`src/rtl/sounder_pkg.sv`:
```
// Shared definitions for the sounder RX averager scheduler.
// Latency: n/a (constants, state encoding and a width helper only).
// Backpressure: n/a.
package sounder_pkg;

  // Scheduler state encoding, kept as plain 2-bit constants for legacy tools.
  localparam logic [1:0] ST_IDLE  = 2'd0;
  localparam logic [1:0] ST_ARMED = 2'd1;
  localparam logic [1:0] ST_CLEAR = 2'd2;
  localparam logic [1:0] ST_RUN   = 2'd3;

  // Widths of the averager's M and K configuration fields.
  localparam int M_W = 8;
  localparam int K_W = 4;

  // Beat counter width: wide enough to hold N*L without truncation.
  function automatic int beat_w(input int nwidth, input int awidth);
    return nwidth + awidth;
  endfunction

endpackage

```
`src/rtl/sounder_beat_cnt.sv`:
```
// Loadable terminal-count beat counter with a terminal-hit flag.
// Latency: hit is combinational on the beat that reaches the terminal count.
// Backpressure: none; counts every cycle inc is high.
//
// Ports:
//   clk, rst  clock and async active-high reset
//   load      clears the count and captures term (term must be non-zero)
//   term      terminal count
//   inc       count one beat this cycle
//   hit       high when this cycle's beat makes count == term
module sounder_beat_cnt #(
  parameter int W = 26
) (
  input  logic         clk,
  input  logic         rst,
  input  logic         load,
  input  logic [W-1:0] term,
  input  logic         inc,
  output logic         hit
);

  logic [W-1:0] cnt;
  logic [W-1:0] term_m1;

  // term-1 is stored so the hit compare needs no adder in the flag path.
  always_ff @(posedge clk or posedge rst) begin
    if (rst) begin
      cnt     <= '0;
      term_m1 <= '0;
    end else if (load) begin
      cnt     <= '0;
      term_m1 <= term - W'(1);
    end else if (inc) begin
      cnt     <= cnt + W'(1);
    end
  end

  assign hit = inc && (cnt == term_m1);

endmodule

```
`src/rtl/sounder_avg_sched.sv`:
```
// Capture scheduler for the sounder RX block averager: arm, trigger, clear, run N*L beats, done.
// Latency: start->armed 1 cycle; trig->avg_en CLR_CYC+1 cycles; final beat->done 1 cycle.
// Backpressure: none; avg_vout beats are counted only while avg_en is high.
//
// Ports:
//   clk, rst                       clock and async active-high reset
//   cfg_l/cfg_m/cfg_k/cfg_n        configuration, latched on an accepted start
//   start, stop, trig              arm, abort and timed trigger pulses
//   avg_vout                       averager output-valid beat
//   avg_en, avg_clr                averager enable and synchronous clear
//   avg_l, avg_m, avg_k            latched configuration to the averager
//   busy, armed                    status levels
//   done, aborted, err             one-cycle event pulses
//   stat_caps, stat_drops          capture / trigger-drop counters, only when
//                                  SOUNDER_AVG_SCHED_STATS_EN is defined
module sounder_avg_sched
  import sounder_pkg::*;
#(
  parameter int AWIDTH  = 10,
  parameter int NWIDTH  = 16,
  parameter int CLR_CYC = 2
) (
  input  logic              clk,
  input  logic              rst,
  input  logic [AWIDTH-1:0] cfg_l,
  input  logic [M_W-1:0]    cfg_m,
  input  logic [K_W-1:0]    cfg_k,
  input  logic [NWIDTH-1:0] cfg_n,
  input  logic              start,
  input  logic              stop,
  input  logic              trig,
  input  logic              avg_vout,
  output logic              avg_en,
  output logic              avg_clr,
  output logic [AWIDTH-1:0] avg_l,
  output logic [M_W-1:0]    avg_m,
  output logic [K_W-1:0]    avg_k,
  output logic              busy,
  output logic              armed,
  output logic              done,
  output logic              aborted,
  output logic              err
`ifdef SOUNDER_AVG_SCHED_STATS_EN
  ,
  output logic [31:0]       stat_caps,
  output logic [31:0]       stat_drops
`endif
);

  localparam int BW = beat_w(NWIDTH, AWIDTH);
  localparam logic [2:0] CLR_INIT = 3'(CLR_CYC - 1);

  logic [1:0]    state;
  logic [2:0]    clr_cnt;
  logic          cfg_bad;
  logic          accept;
  logic          beat;
  logic          last_beat;
  logic [BW-1:0] nl_prod;

  assign cfg_bad = (cfg_l == '0) || (cfg_n == '0);
  // stop has priority over start even in IDLE.
  assign accept  = (state == ST_IDLE) && start && !stop && !cfg_bad;
  assign nl_prod = BW'(cfg_n) * BW'(cfg_l);

  // Status and averager controls decode straight from the state register so
  // an async reset drops avg_en and raises avg_clr without a clock edge.
  assign avg_en  = (state == ST_RUN);
  assign avg_clr = (state != ST_RUN);
  assign busy    = (state != ST_IDLE);
  assign armed   = (state == ST_ARMED);
  assign beat    = avg_vout && avg_en;

  sounder_beat_cnt #(.W(BW)) u_beat_cnt (
    .clk  (clk),
    .rst  (rst),
    .load (accept),
    .term (nl_prod),
    .inc  (beat),
    .hit  (last_beat)
  );

  always_ff @(posedge clk or posedge rst) begin
    if (rst) begin
      state   <= ST_IDLE;
      clr_cnt <= '0;
      avg_l   <= AWIDTH'(1);
      avg_m   <= M_W'(1);
      avg_k   <= '0;
      done    <= 1'b0;
      aborted <= 1'b0;
      err     <= 1'b0;
    end else begin
      done    <= 1'b0;
      aborted <= 1'b0;
      err     <= 1'b0;
      if (stop && (state != ST_IDLE)) begin
        // Abort beats every other event, including a coinciding final beat.
        state   <= ST_IDLE;
        aborted <= (state == ST_CLEAR) || (state == ST_RUN);
      end else begin
        case (state)
          ST_IDLE: begin
            if (start && !stop) begin
              if (cfg_bad) begin
                err <= 1'b1;
              end else begin
                state <= ST_ARMED;
                avg_l <= cfg_l;
                avg_m <= (cfg_m == '0) ? M_W'(1) : cfg_m;
                avg_k <= cfg_k;
              end
            end
          end
          ST_ARMED: begin
            if (trig) begin
              state   <= ST_CLEAR;
              clr_cnt <= CLR_INIT;
            end
          end
          ST_CLEAR: begin
            err <= trig;
            if (clr_cnt == '0) begin
              state <= ST_RUN;
            end else begin
              clr_cnt <= clr_cnt - 3'd1;
            end
          end
          ST_RUN: begin
            err <= trig;
            if (last_beat) begin
              state <= ST_IDLE;
              done  <= 1'b1;
            end
          end
          default: state <= ST_IDLE;
        endcase
      end
    end
  end

`ifdef SOUNDER_AVG_SCHED_STATS_EN
  logic cap_evt;
  logic drop_evt;

  assign cap_evt  = last_beat && !stop;
  assign drop_evt = trig && !stop && ((state == ST_CLEAR) || (state == ST_RUN));

  // Saturating counters, cleared only by rst.
  always_ff @(posedge clk or posedge rst) begin
    if (rst) begin
      stat_caps  <= '0;
      stat_drops <= '0;
    end else begin
      if (cap_evt && (stat_caps != 32'hFFFF_FFFF)) begin
        stat_caps <= stat_caps + 32'd1;
      end
      if (drop_evt && (stat_drops != 32'hFFFF_FFFF)) begin
        stat_drops <= stat_drops + 32'd1;
      end
    end
  end
`else
  // Statistics counters are not built in this configuration.
`endif

endmodule

```
`config.mk`:
```
export PLATFORM = asap7
export DESIGN_NAME = sounder_avg_sched
export DESIGN_NICKNAME = d
export VERILOG_FILES = /design/src/rtl/sounder_pkg.sv /design/src/rtl/sounder_beat_cnt.sv /design/src/rtl/sounder_avg_sched.sv
export SDC_FILE = /design/constraint.sdc
export NUM_CORES = 1
export LEC_CHECK = 0
export ABC_AREA = 1
export BUFFER_PORTS_ARGS = -buffer_cell BUFx2_ASAP7_75t_R
export CORE_MARGIN = 1.2
export CORE_UTILIZATION = 45
export CORNER = TC
export DETAILED_ROUTE_END_ITERATION = 12
export GPL_ROUTABILITY_DRIVEN = 0
export SYNTH_ARGS = -nofsm -noshare
export SYNTH_HDL_FRONTEND = slang
export SYNTH_SLANG_ARGS = --single-unit
```
`constraint.sdc`:
```
# times in ps, capacitances in fF
create_clock -name clk -period 695 [get_ports clk]
set_input_delay 0 -clock clk [delete_from_list [all_inputs] [get_ports clk]]
set_output_delay 0 -clock clk [all_outputs]
set_load 1 [all_outputs]
```
`asap7_excerpts/config.mk`:
```
# Some lines of asap7/config.mk
# A value set with ?= is a default, which the design's own settings replace.
export DONT_USE_CELLS          = *x1p*_ASAP7* *xp*_ASAP7*
export DONT_USE_CELLS          += SDF* ICG*
export MIN_ROUTING_LAYER       ?= M2
export MIN_CLK_ROUTING_LAYER   ?= M4
export MAX_ROUTING_LAYER       ?= M7
```
`asap7_excerpts/tech.lef`:
```
# Some lines of asap7/lef/asap7_tech_1x_201209.lef
LAYER M2
  TYPE ROUTING ;
  DIRECTION HORIZONTAL ;
  WIDTH 0.018 ;
  PITCH 0.045 0.036 ;
END M2
LAYER M3
  TYPE ROUTING ;
  DIRECTION VERTICAL ;
  PITCH 0.036 ;
  WIDTH 0.018 ;
END M3
LAYER M4
  TYPE ROUTING ;
  DIRECTION HORIZONTAL ;
  PITCH 0.048 ;
  WIDTH 0.024 ;
END M4
LAYER M5
  TYPE ROUTING ;
  DIRECTION VERTICAL ;
  PITCH 0.048 ;
  WIDTH 0.024 ;
END M5
LAYER M6
  TYPE ROUTING ;
  DIRECTION HORIZONTAL ;
  PITCH 0.064 ;
  WIDTH 0.032 ;
END M6
LAYER M7
  TYPE ROUTING ;
  DIRECTION VERTICAL ;
  PITCH 0.064 ;
  WIDTH 0.032 ;
  TYPE ROUTING ;
  DIRECTION VERTICAL ;
END M7
# Some lines of asap7/lef/asap7sc7p5t_28_R_1x_220121a.lef
SITE asap7sc7p5t
  CLASS CORE ;
  SIZE 0.054 BY 0.270 ;
END asap7sc7p5t
```
`asap7_excerpts/setRC.tcl`:
```
# Some lines of asap7/setRC.tcl
# kohm/um and fF/um, for estimates until the routed wires are extracted.
set_layer_rc -layer M2 -resistance 4.62311E-02 -capacitance 1.84542E-01
set_layer_rc -layer M3 -resistance 3.63251E-02 -capacitance 1.53955E-01
set_layer_rc -layer M4 -resistance 2.03083E-02 -capacitance 1.89434E-01
set_layer_rc -layer M5 -resistance 1.93005E-02 -capacitance 1.71593E-01
set_layer_rc -layer M6 -resistance 1.18619E-02 -capacitance 1.76146E-01
set_layer_rc -layer M7 -resistance 1.25311E-02 -capacitance 1.47030E-01
set_wire_rc -signal -resistance 3.23151E-02 -capacitance 1.73323E-01
set_wire_rc -clock -resistance 5.13971E-02 -capacitance 1.44549E-01
```
`asap7_excerpts/cells.lib`:
```
/* An excerpt, not the whole library; the values are those that the flow read. Cells: for some kinds
   of gate, the type with the most total area after synthesis of run 1. Some cells of the worst
   setup path after synthesis of run 1 are included. Delay tables are given for some arcs of that
   path, cut to the rows and columns near its slews and loads. Where several tables fit an arc's
   edges, the slowest sets its delay; tables that set no delay on this path are left out. Units and
   nominal conditions, the same in each file, are given once. Everything else is left out. */
/* asap7/lib/NLDM/asap7sc7p5t_AO_RVT_TT_nldm_211120.lib.gz */
library (asap7sc7p5t_AO_RVT_TT_nldm_211120) {
  delay_model : table_lookup;
  capacitive_load_unit (1,ff);
  leakage_power_unit : "1pW";
  time_unit : "1ps";
  voltage_unit : "1V";
  nom_temperature : 25;
  nom_voltage : 0.7;
  operating_conditions (PVT_0P7V_25C) {
    process : 1;
    temperature : 25;
    voltage : 0.7;
  }
  lu_table_template (delay_template_7x7_x1) {
    variable_1 : input_net_transition;
    variable_2 : total_output_net_capacitance;
  }
  cell (AOI21x1_ASAP7_75t_R) {
    area : 0.11664;
    pin (Y) {
      direction : output;
      function : "(!A1 * !B) + (!A2 * !B)";
      timing () {
        related_pin : "A2";
        timing_sense : negative_unate;
        timing_type : combinational;
        cell_fall (delay_template_7x7_x1) {
          index_1 ("20, 40");
          index_2 ("0.72, 1.44");
          values ( \
            "10.9649, 13.3614", \
            "13.8808, 16.7794" \
          );
        }
      }
    }
    pin (A1) {
      direction : input;
      capacitance : 1.11252;
      rise_capacitance : 1.09883;
      fall_capacitance : 1.11252;
    }
    pin (A2) {
      direction : input;
      capacitance : 0.963289;
      rise_capacitance : 0.963289;
      fall_capacitance : 0.962465;
    }
    pin (B) {
      direction : input;
      capacitance : 1.13437;
      rise_capacitance : 1.13437;
      fall_capacitance : 1.1324;
    }
  }
}
/* asap7/lib/NLDM/asap7sc7p5t_INVBUF_RVT_TT_nldm_220122.lib.gz */
library (asap7sc7p5t_INVBUF_RVT_TT_nldm_211120) {
  lu_table_template (delay_template_7x7_x1) {
    variable_1 : input_net_transition;
    variable_2 : total_output_net_capacitance;
  }
  cell (BUFx2_ASAP7_75t_R) {
    area : 0.0729;
    pin (Y) {
      direction : output;
      function : "A";
      timing () {
        related_pin : "A";
        timing_sense : positive_unate;
        timing_type : combinational;
        cell_rise (delay_template_7x7_x1) {
          index_1 ("5, 10, 20, 40");
          index_2 ("2.88, 5.76, 11.52, 23.04");
          values ( \
            "20.4947, 26.5415, 38.1179, 60.9729", \
            "22.2233, 28.3809, 39.8884, 62.7182", \
            "25.515, 31.5351, 43.0399, 65.9169", \
            "31.04, 37.1229, 48.6769, 71.4952" \
          );
        }
      }
    }
    pin (A) {
      direction : input;
      capacitance : 0.534279;
      rise_capacitance : 0.534279;
      fall_capacitance : 0.53423;
    }
  }
  cell (INVx1_ASAP7_75t_R) {
    area : 0.04374;
    pin (Y) {
      direction : output;
      function : "!A";
      timing () {
        related_pin : "A";
        timing_sense : negative_unate;
        timing_type : combinational;
        cell_fall (delay_template_7x7_x1) {
          index_1 ("10, 20, 40, 80");
          index_2 ("0.72, 1.44, 2.88");
          values ( \
            "7.71302, 10.1596, 14.8368", \
            "10.1061, 13.3743, 18.4017", \
            "13.269, 17.8226, 24.5832", \
            "17.3575, 23.7179, 33.1966" \
          );
        }
      }
    }
    pin (A) {
      direction : input;
      capacitance : 0.619928;
      rise_capacitance : 0.619928;
      fall_capacitance : 0.619647;
    }
  }
}
/* asap7/lib/NLDM/asap7sc7p5t_OA_RVT_TT_nldm_211120.lib.gz */
library (asap7sc7p5t_OA_RVT_TT_nldm_211120) {
  lu_table_template (delay_template_7x7_x1) {
    variable_1 : input_net_transition;
    variable_2 : total_output_net_capacitance;
  }
  cell (OA21x2_ASAP7_75t_R) {
    area : 0.10206;
    pin (Y) {
      direction : output;
      function : "(A1 * B) + (A2 * B)";
      timing () {
        related_pin : "A2";
        timing_sense : positive_unate;
        timing_type : combinational;
        cell_fall (delay_template_7x7_x1) {
          index_1 ("5, 10");
          index_2 ("1.44, 2.88, 5.76");
          values ( \
            "23.7496, 27.2029, 32.9431", \
            "25.1128, 28.5773, 34.3032" \
          );
        }
      }
    }
    pin (A1) {
      direction : input;
      capacitance : 0.554684;
      rise_capacitance : 0.547145;
      fall_capacitance : 0.554684;
    }
    pin (A2) {
      direction : input;
      capacitance : 0.584891;
      rise_capacitance : 0.583924;
      fall_capacitance : 0.584891;
    }
    pin (B) {
      direction : input;
      capacitance : 0.572654;
      rise_capacitance : 0.572654;
      fall_capacitance : 0.565111;
    }
  }
}
/* asap7/lib/NLDM/asap7sc7p5t_SEQ_RVT_TT_nldm_220123.lib */
library (asap7sc7p5t_SEQ_RVT_TT_nldm_220123) {
  cell (DFFASRHQNx1_ASAP7_75t_R) {
    area : 0.37908;
    leakage_power () {
      value : 288.555;
    }
    pin (QN) {
      direction : output;
      function : "IQN";
    }
    pin (CLK) {
      direction : input;
      capacitance : 0.462899;
      rise_capacitance : 0.462899;
      fall_capacitance : 0.461096;
    }
    pin (D) {
      direction : input;
      capacitance : 0.561679;
      rise_capacitance : 0.561679;
      fall_capacitance : 0.558755;
    }
    pin (RESETN) {
      direction : input;
      capacitance : 0.73979;
      rise_capacitance : 0.73979;
      fall_capacitance : 0.737324;
    }
    pin (SETN) {
      direction : input;
      capacitance : 1.07945;
      rise_capacitance : 1.07724;
      fall_capacitance : 1.07945;
    }
    ff (IQN,IQNN) {
      clear : "!SETN";
      clocked_on : "CLK";
      next_state : "!D";
      preset : "!RESETN";
    }
  }
}
/* asap7/lib/NLDM/asap7sc7p5t_SIMPLE_RVT_TT_nldm_211120.lib.gz */
library (asap7sc7p5t_SIMPLE_RVT_TT_nldm_211120) {
  lu_table_template (delay_template_7x7_x1) {
    variable_1 : input_net_transition;
    variable_2 : total_output_net_capacitance;
  }
  cell (AND2x2_ASAP7_75t_R) {
    area : 0.08748;
    leakage_power () {
      value : 149.786;
    }
    pin (Y) {
      direction : output;
      function : "(A * B)";
      timing () {
        related_pin : "B";
        timing_sense : positive_unate;
        timing_type : combinational;
        cell_rise (delay_template_7x7_x1) {
          index_1 ("10, 20");
          index_2 ("1.44, 2.88");
          values ( \
            "21.042, 24.6474", \
            "24.0901, 27.6689" \
          );
        }
      }
    }
    pin (A) {
      direction : input;
      capacitance : 0.483326;
      rise_capacitance : 0.483326;
      fall_capacitance : 0.470103;
    }
    pin (B) {
      direction : input;
      capacitance : 0.526322;
      rise_capacitance : 0.526025;
      fall_capacitance : 0.526322;
    }
  }
  cell (FAx1_ASAP7_75t_R) {
    area : 0.20412;
    leakage_power () {
      value : 212.189;
    }
    pin (CON) {
      direction : output;
      function : "(!A * !B) + (!A * !CI) + (!B * !CI)";
    }
    pin (SN) {
      direction : output;
      function : "(A * B * !CI) + (A * !B * CI) + (!A * B * CI) + (!A * !B * !CI)";
      timing () {
        related_pin : "CON";
        timing_sense : negative_unate;
        timing_type : combinational_fall;
        when : "(A * B * !CI)";
        cell_fall (delay_template_7x7_x1) {
          index_1 ("20, 40, 80, 160");
          index_2 ("0.72, 1.44");
          values ( \
            "14.0135, 17.6039", \
            "18.2866, 23.1746", \
            "23.8213, 30.5483", \
            "30.8099, 39.9598" \
          );
        }
      }
    }
    pin (A) {
      direction : input;
      capacitance : 1.82696;
      rise_capacitance : 1.82329;
      fall_capacitance : 1.82696;
    }
    pin (B) {
      direction : input;
      capacitance : 1.99671;
      rise_capacitance : 1.99586;
      fall_capacitance : 1.99671;
    }
    pin (CI) {
      direction : input;
      capacitance : 1.49446;
      rise_capacitance : 1.4923;
      fall_capacitance : 1.49446;
    }
  }
}
```
# --- Cells and area after synthesis of run 1, for the excerpt's cell types ---
synth_cell_usage:
  columns: ["lib_cell", "count", "area_um2"]
  rows:
  - ["DFFASRHQNx1", 82, 31.085]
  - ["FAx1", 109, 22.249]
  - ["AND2x2", 144, 12.597]
  - ["INVx1", 275, 12.028]
  - ["AOI21x1", 37, 4.316]
  - ["BUFx2", 47, 3.426]
  - ["OA21x2", 22, 2.245]
  - ["other types (32)", 533, 58.612]
  - ["all cells", 1249, 146.558]

# --- Cell delays on the worst setup path before layout of run 1 ---
# No wires, ideal clock.
synth_launch:
  path_kind: "input -> register"
  port_arrival_ps: 0.0
synth_path_arcs:
  columns: ["lib_cell", "pins", "edges", "input_transition_ps", "load_fF", "arc_delay_ps", "t_out_ps"]
  rows:
  - ["BUFx2", "A -> Y", "rise -> rise", 0.0, 6.47, 26.1, 26.1]
  - ["BUFx2", "A -> Y", "rise -> rise", 32.0, 4.83, 32.9, 59.1]
  - ["AND2x2", "A -> Y", "rise -> rise", 25.4, 1.49, 24.3, 83.4]
  - ["FAx1", "CI -> SN", "rise -> rise", 12.6, 0.62, 34.8, 118.2]
  - ["INVx1", "A -> Y", "rise -> fall", 33.4, 1.83, 18.0, 136.3]
  - ["FAx1", "A -> CON", "fall -> rise", 20.1, 1.94, 33.6, 169.9]
  - ["FAx1", "CON -> SN", "rise -> fall", 53.8, 0.62, 19.4, 189.3]
  - ["INVx1", "A -> Y", "fall -> rise", 25.2, 1.49, 16.9, 206.2]
  - ["FAx1", "CI -> SN", "rise -> fall", 19.7, 0.62, 38.9, 245.1]
  - ["INVx1", "A -> Y", "fall -> rise", 25.2, 1.82, 18.4, 263.5]
  - ["FAx1", "A -> SN", "rise -> fall", 22.2, 0.62, 40.8, 304.2]
  - ["INVx1", "A -> Y", "fall -> rise", 25.2, 2.00, 19.1, 323.4]
  - ["FAx1", "B -> SN", "rise -> fall", 23.5, 1.98, 66.3, 389.6]
  - ["XOR2x2", "B -> Y", "fall -> rise", 48.0, 2.54, 48.2, 437.8]
  - ["AND2x2", "B -> Y", "rise -> rise", 18.3, 2.09, 25.2, 463.0]
  - ["INVx1", "A -> Y", "rise -> fall", 14.7, 0.58, 8.3, 471.3]
  - ["OA21x2", "A2 -> Y", "fall -> fall", 8.2, 1.12, 23.8, 495.2]
  - ["OR3x1", "B -> Y", "fall -> fall", 10.3, 0.59, 28.0, 523.2]
  - ["AND3x1", "A -> Y", "fall -> fall", 11.1, 1.25, 18.0, 541.1]
  - ["OAI21x1", "B -> Y", "fall -> rise", 11.7, 1.80, 10.5, 551.7]
  - ["AOI21x1", "A2 -> Y", "rise -> fall", 25.8, 0.92, 12.5, 564.2]
  - ["XOR2x2", "A -> Y", "fall -> fall", 14.1, 0.96, 27.7, 591.8]
  - ["AOI21x1", "A2 -> Y", "fall -> rise", 10.3, 0.56, 11.1, 602.9]
synth_path_end:
  arrival_ps: 602.9
  t_required_ps: 672.0
  slack_ps: 69.1

==> run_results.csv, run 1 <==
group,metric,value,unit
outcome,status,"completed",
yosys,yosys-top-cells-count,"275 x INVx1, 144 x AND2x2, 109 x FAx1",
clocking,clk_pin_slew,31,ps
worst_setup_path,worst_r2r_path_depth,8,
sta,fin_crit,611,ps
grt,grt_max_degree,88,
cells_and_area,fin_area,164,um^2
sta,max_freq,1.64,GHz
drt,routedWlPerCell,1.70,um
clocking,numCtsBuffers,9,
sta,finalCritPeriodShare,87.9,%
place,dp.cells,1488,
cells_and_area,drive_above_1_share,32.7,%
clocking,clock-root-buffer,"BUFx4",
place,io_buffers,72,
sta,skew,5.48,ps
hold_path,hold_class,"in -> reg",
yosys,ys_ff_latch,82,
sta,fin_tns_setup,0,ps
power_and_ir_drop,p_leak,0.108,uW
floorplanning,fp.dieH,20.4,um
worst_setup_path,slowest_stage,"FAx1",
yosys,ys_seq_area_share,21.2,%
sta,worst_slew_pin_slew,184,ps
worst_setup_path,cp.arrival,658,ps
floorplanning,start_util,45.7,%
sta,timing.final.ws_setup,83.9,ps
yosys,synth.largest_area_cell,"DFFASRHQNx1",
yosys,netlist_area,147,um^2
worst_setup_path,worstPathMaxFanout,18,
yosys,yosysWarnings,1,
grt,grt_use_total,8.32,%
sta,rsz0062_at_grt,"no",
worst_setup_path,critPathLaunchType,"input pin",
place,place_hpwl,2.15,mm
cells_and_area,layout.cells.non_filler,1585,
worst_setup_path,critPathBufInv,7,
cells_and_area,num-nets-final,1601,
yosys,synthDistinctLibCells,39,
cells_and_area,diodes,0,
floorplanning,io_pins,73,
drt,ant_nets,0,
floorplanning,die-area,418,um^2
worst_setup_path,timing.reg2reg.setup_slack,239,ps
floorplanning,rows,66,
clocking,clock_tree.buffer_depth,2,
worst_setup_path,worstPathRequired,742,ps
yosys,postSynthAreaPerCell,0.117,um^2
yosys,synthTopCellsByArea,"DFFASRHQNx1 21%, FAx1 15%, AND2x2 8.6%",
drt,dr.pass1.iters,3,
drt,route.m3.wl,1.38,mm
worst_setup_path,cp_slowest_stage_delay,69,ps
floorplanning,core_area,320,um^2
place,placed_area,156,um^2
yosys,synth.most_common_cell,"INVx1",
yosys,async_flop_share,100,%
clocking,cts_setup_buffers,0,
sta,slew_headroom,42.4,%
yosys,syn_inst,1249,
drt,drt-m2-wl,1.10,mm
place,place_ws,35.0,ps
run,maxCapViolCount,0,
hold_path,hold_path_depth,4,
clocking,cts.sinks,82,
worst_setup_path,critPathTopFamily,"adder cells",
grt,grt_pass1_vias,9585,
drt,dr_wl_m4,152,um
clocking,worstSkewPairLatency,70,ps
drt,wirelength,2.70,mm
sta,hold_viol_final,0,
drt,drt_iter0_markers,165,
drt,post-route-drc-count,0,
sta,setup_viol_count_final,0,
drt,viasPerCell,6.25,
yosys,synth_top_area_share,21.2,%
clocking,cts-resized-gates,0,
worst_setup_path,cp_num_cells,22,
sta,finalMaxSlewViolations,0,
grt,grt_pass1_wl,4.58,mm
worst_setup_path,crit_type,"in -> reg",
power_and_ir_drop,power_density,10500,nW/um^2
drt,vias,9910,
clocking,cts_htree_levels,3,
clocking,cts_tree,"built",
worst_setup_path,crit_chain,"BUFx2 > BUFx2 > AND2x2 > FAx1 > INVx1 > FAx1 > INVx1 > FAx1 > INVx1 > FAx1 > INVx1 > FAx1 > XOR2x2 > AND2x2 > INVx1 > OA21x2 > OR3x1 > AND3x1 > OAI21x1 > AOI21x1 > XOR2x2 > AOI21x1",
yosys,synth_ff_type,"DFFASRHQNx1",
power_and_ir_drop,ir_worst_vdd,0.00508,V
floorplanning,die_w,20.4,um
worst_setup_path,crit_path_end_kind,"register",
grt,globalRoute.totalOverflow,0,
cells_and_area,area_delta_synth_final,11.6,%
## per-layer routing
metal	vias to the layer above	track usage, %	share of wire, %
M7	-	0	0
M6	0	0	0
M5	0	1.81	2.6
M4	69	1.44	5.6
M3	341	17.2	51
M2	5658	19.9	41
M1	3842	-	-
## cell type report
type,count,area [um^2]
Sequential cell,82,31.1
Clock inverter,6,0.802
Inverter,277,12.2
Timing Repair Buffer,159,11.7
Fill cell,1800,157
Multi-Input combinational cell,837,99.2
Tap cell,132,3.85
Clock buffer,10,1.09
Tie cell,82,3.59
## where the power goes
part           switching, uW  internal [uW]  leakage [uW]
Clock                   56.6           33.3       0.00204
Combinational            715            688        0.0924
Sequential              43.4            188        0.0132
## cell families after synthesis
family          Yosys count  synth area share, %
buf+inv                 329                 11.1
flops                    82                 21.2
xor+xnor                112                 12.3
fa+ha+maj               112                 15.4
other cells               1               0.0298
simple gates            421                 26.1
compound gates          192                 13.8
## path summary, 6_finish.rpt
path / to / startpoint
setup reg to reg: u_beat_cnt.cnt[14] / state[1]
hold / removal: u_beat_cnt.term_m1[2] / start
setup / recovery: u_beat_cnt.term_m1[24] / cfg_l[2]
hold reg to reg: clr_cnt[2] / clr_cnt[2]
max in group asynchronous: u_beat_cnt.term_m1[11] / rst
min in group asynchronous: avg_l[0] / rst
## what timing repair did
item / CTS / global route
endpoints found under the hold margin: 53 / 1
setup endpoints to repair: 0 / 0
hold buffers: 80 / 1
## cells in the final DEF (no fill, tap or decap), types with 22 or more instances in the layout
| master | instances |
|---|---|
| AND2x2 | 144 |
| AND3x1 | 34 |
| AO21x1 | 72 |
| AOI21x1 | 37 |
| BUFx2 | 153 |
| DFFASRHQNx1 | 82 |
| FAx1 | 109 |
| INVx1 | 274 |
| NAND2x1 | 94 |
| NOR2x1 | 92 |
| OA21x2 | 22 |
| OAI21x1 | 45 |
| TIEHIx1 | 82 |
| XNOR2x2 | 37 |
| XOR2x2 | 74 |
## state kept, by name, indices dropped and copies added, names as in the netlist
register            flops
avg_l                  10
u_beat_cnt.term_m1     26
clr_cnt                 3
aborted                 1
u_beat_cnt.cnt         26
err                     1
done                    1
state                   2
avg_k                   4
avg_m                   8
## tightest hold or removal path, stage by stage
cell and delay (ps):
BUFx2 15, AND3x1 42, AO21x1 28, OAI21x1 8
## stage by stage
step | hold WS (ps) | total power [uW] | util, %
detailed placement | 24.8 | 1630 | 48.6
CTS | 0.885 | 1740 | 51.0
floorplan | 7.90 | 1500 | -
global placement | 24.8 | 1630 | 48.6
global route | 1.40 | 1820 | 51.0
finish | 5.30 | 1720 | 51.0
(Power assumes the default switching activity.)
==> inputs of run 2 (changes only) <==
Settings changed: CORE_MARGIN 1.2 to 1.
==> run 2 against run 1 <==
- fmax decreased by 1.3%
- register-to-register slack improved by 3 ps
- sequential cell count stayed put
- die area shrank 3.9%
- utilization up 0.16 points
- critical path depth unchanged
- clock power is 5.7% higher
- clock skew up 2.2 ps
- clock-buffer cell count is the same
- critical path type unchanged
==> run_results.csv, run 2 (same netlist as run 1, synthesis figures left out) <==
group,metric,value,unit
floorplanning,die_w,20.0,um
grt,grt_pass1_wl,4.53,mm
clocking,cts_setup_buffers,0,
grt,grt_use_total,8.41,%
worst_setup_path,crit_type,"in -> reg",
outcome,status,"completed",
drt,vias,9911,
floorplanning,start_util,45.7,%
worst_setup_path,cp_slowest_stage_delay,70,ps
clocking,clock_tree.buffer_depth,2,
sta,rsz0062_at_grt,"no",
worst_setup_path,crit_end,"u_beat_cnt.term_m1[24]",
drt,drt-m2-wl,1.05,mm
sta,fin_tns_setup,0,ps
cells_and_area,fin_util,51.2,%
clocking,cts-resized-gates,0,
worst_setup_path,worstPathMaxFanout,18,
grt,grt_max_degree,88,
drt,route.m3.wl,1.35,mm
clocking,clk_pin_slew,31,ps
clocking,cts_tree,"built",
worst_setup_path,critPathLaunchType,"input pin",
cells_and_area,final_common_cell,"INVx1",
cells_and_area,final_cell_mix,"274 x INVx1, 149 x BUFx2, 144 x AND2x2",
place,place_hpwl,2.15,mm
clocking,cts_htree_levels,3,
clocking,worstSkewPairLatency,69,ps
worst_setup_path,cp-startpoint,"cfg_l[3]",
sta,hold_viol_final,0,
clocking,numCtsBuffers,9,
cells_and_area,drive_above_1_share,32.6,%
sta,worst_slew_pin_slew,228,ps
sta,timing.final.ws_setup,75.7,ps
worst_setup_path,worstPathRequired,740,ps
worst_setup_path,timing.reg2reg.setup_slack,241,ps
worst_setup_path,slowest_stage,"FAx1",
clocking,clock-root-buffer,"BUFx4",
worst_setup_path,crit_chain,"BUFx2 > BUFx2 > AND2x2 > FAx1 > INVx1 > FAx1 > INVx1 > FAx1 > INVx1 > FAx1 > INVx1 > FAx1 > XOR2x2 > AND2x2 > INVx1 > OA21x2 > OR3x1 > AND3x1 > OAI21x1 > AOI21x1 > XOR2x2 > AOI21x1",
cells_and_area,area_delta_synth_final,11.9,%
place,io_buffers,72,
drt,post-route-drc-count,0,
drt,drt_iter0_markers,274,
grt,globalRoute.totalOverflow,0,
drt,viasPerCell,6.26,
cells_and_area,num-nets-final,1600,
hold_path,hold_path_depth,4,
worst_setup_path,cp.arrival,664,ps
clocking,hold_buffers,77,
worst_setup_path,worst_r2r_path_depth,8,
sta,setup_viol_count_final,0,
drt,routedWlPerCell,1.67,um
grt,grt_pass1_vias,9532,
floorplanning,fp.dieH,20.0,um
drt,ant_nets,0,
clocking,cts.sinks,82,
worst_setup_path,reg2reg_to,"u_beat_cnt.cnt[14]",
worst_setup_path,crit_path_end_kind,"register",
power_and_ir_drop,ir_worst_vdd,0.00509,V
sta,whs,3.04,ps
cells_and_area,top_regs,"u_beat_cnt.cnt x26, u_beat_cnt.term_m1 x26, avg_l x10",
drt,wirelength,2.64,mm
sta,finalMaxSlewViolations,0,
drt,dr_wl_m4,177,um
worst_setup_path,cp_num_cells,22,
floorplanning,io_pins,73,
place,place_ws,24.8,ps
sta,max_freq,1.61,GHz
drt,dr.pass1.iters,3,
power_and_ir_drop,p_leak,0.108,uW
hold_path,hold_class,"in -> reg",
run,maxCapViolCount,0,
worst_setup_path,critPathBufInv,7,
sta,slew_headroom,28.9,%
worst_setup_path,r2r-start,"state[1]",
power_and_ir_drop,power_density,10600,nW/um^2
sta,fin_crit,619,ps
cells_and_area,diodes,0,
worst_setup_path,critPathTopFamily,"adder cells",
floorplanning,rows,66,
sta,skew,7.69,ps
sta,finalCritPeriodShare,89.1,%
floorplanning,die-area,402,um^2
floorplanning,core_area,320,um^2
-- run 2: cell types whose count changed in the layout (fill, tap and decap cells not counted), sizes merged --
cell	previous run	this run
BUF	169	168
INV	282	280
CKINVDC	1	3
-- run 2: worst min path at each step --
stage                     slack, ps                    end  startpoint
final                             3  u_beat_cnt.term_m1[0]    cfg_n[0]
after global routing            0.8  u_beat_cnt.term_m1[0]    cfg_n[0]
after CTS                       0.5  u_beat_cnt.term_m1[0]    cfg_n[0]
after detailed placement         25               avg_k[1]         rst
after global placement           25               avg_k[2]    cfg_k[2]
after floorplan                   8               avg_k[0]    cfg_k[0]
-- run 2: routing by layer --
layer	part of all wire, %	GRT usage, %
M6	0	0
M7	0	0
M4	6.7	1.68
M5	2.3	1.62
M3	51	17.3
M2	40	20.2
-- run 2: cell type report --
type / instances / area [um^2]
tap: 132 / 3.85
fill: 1828 / 156
clock inverter: 6 / 1.33
clock buffer: 10 / 1.12
inverter: 277 / 12.2
timing repair buffer: 158 / 11.7
tie: 82 / 3.59
sequential: 82 / 31.1
multi-input combinational: 837 / 99.2
-- run 2: per-stage QoR --
| step | total power, uW | cells | area (um^2) |
|---|---|---|---|
| 6_report | 1730 | 1584 | 164 |
| 5_1_grt | 1830 | 1584 | 164 |
| 4_1_cts | 1750 | 1584 | 164 |
| 3_5_place_dp | 1630 | 1491 | 156 |
| 3_3_place_gp | 1630 | 1491 | 156 |
| 2_1_floorplan | 1500 | 1330 | 150 |
-- run 2: worst min-delay path: stages --
cell,delay (ps)
BUFx2,27
AND2x2,33
INVx1,9
AO21x1,19
-- run 2: where the power goes --
group	internal [uW]	switching (uW)
clock	35.9	59.1
combinational	688	718
sequential	188	42.8
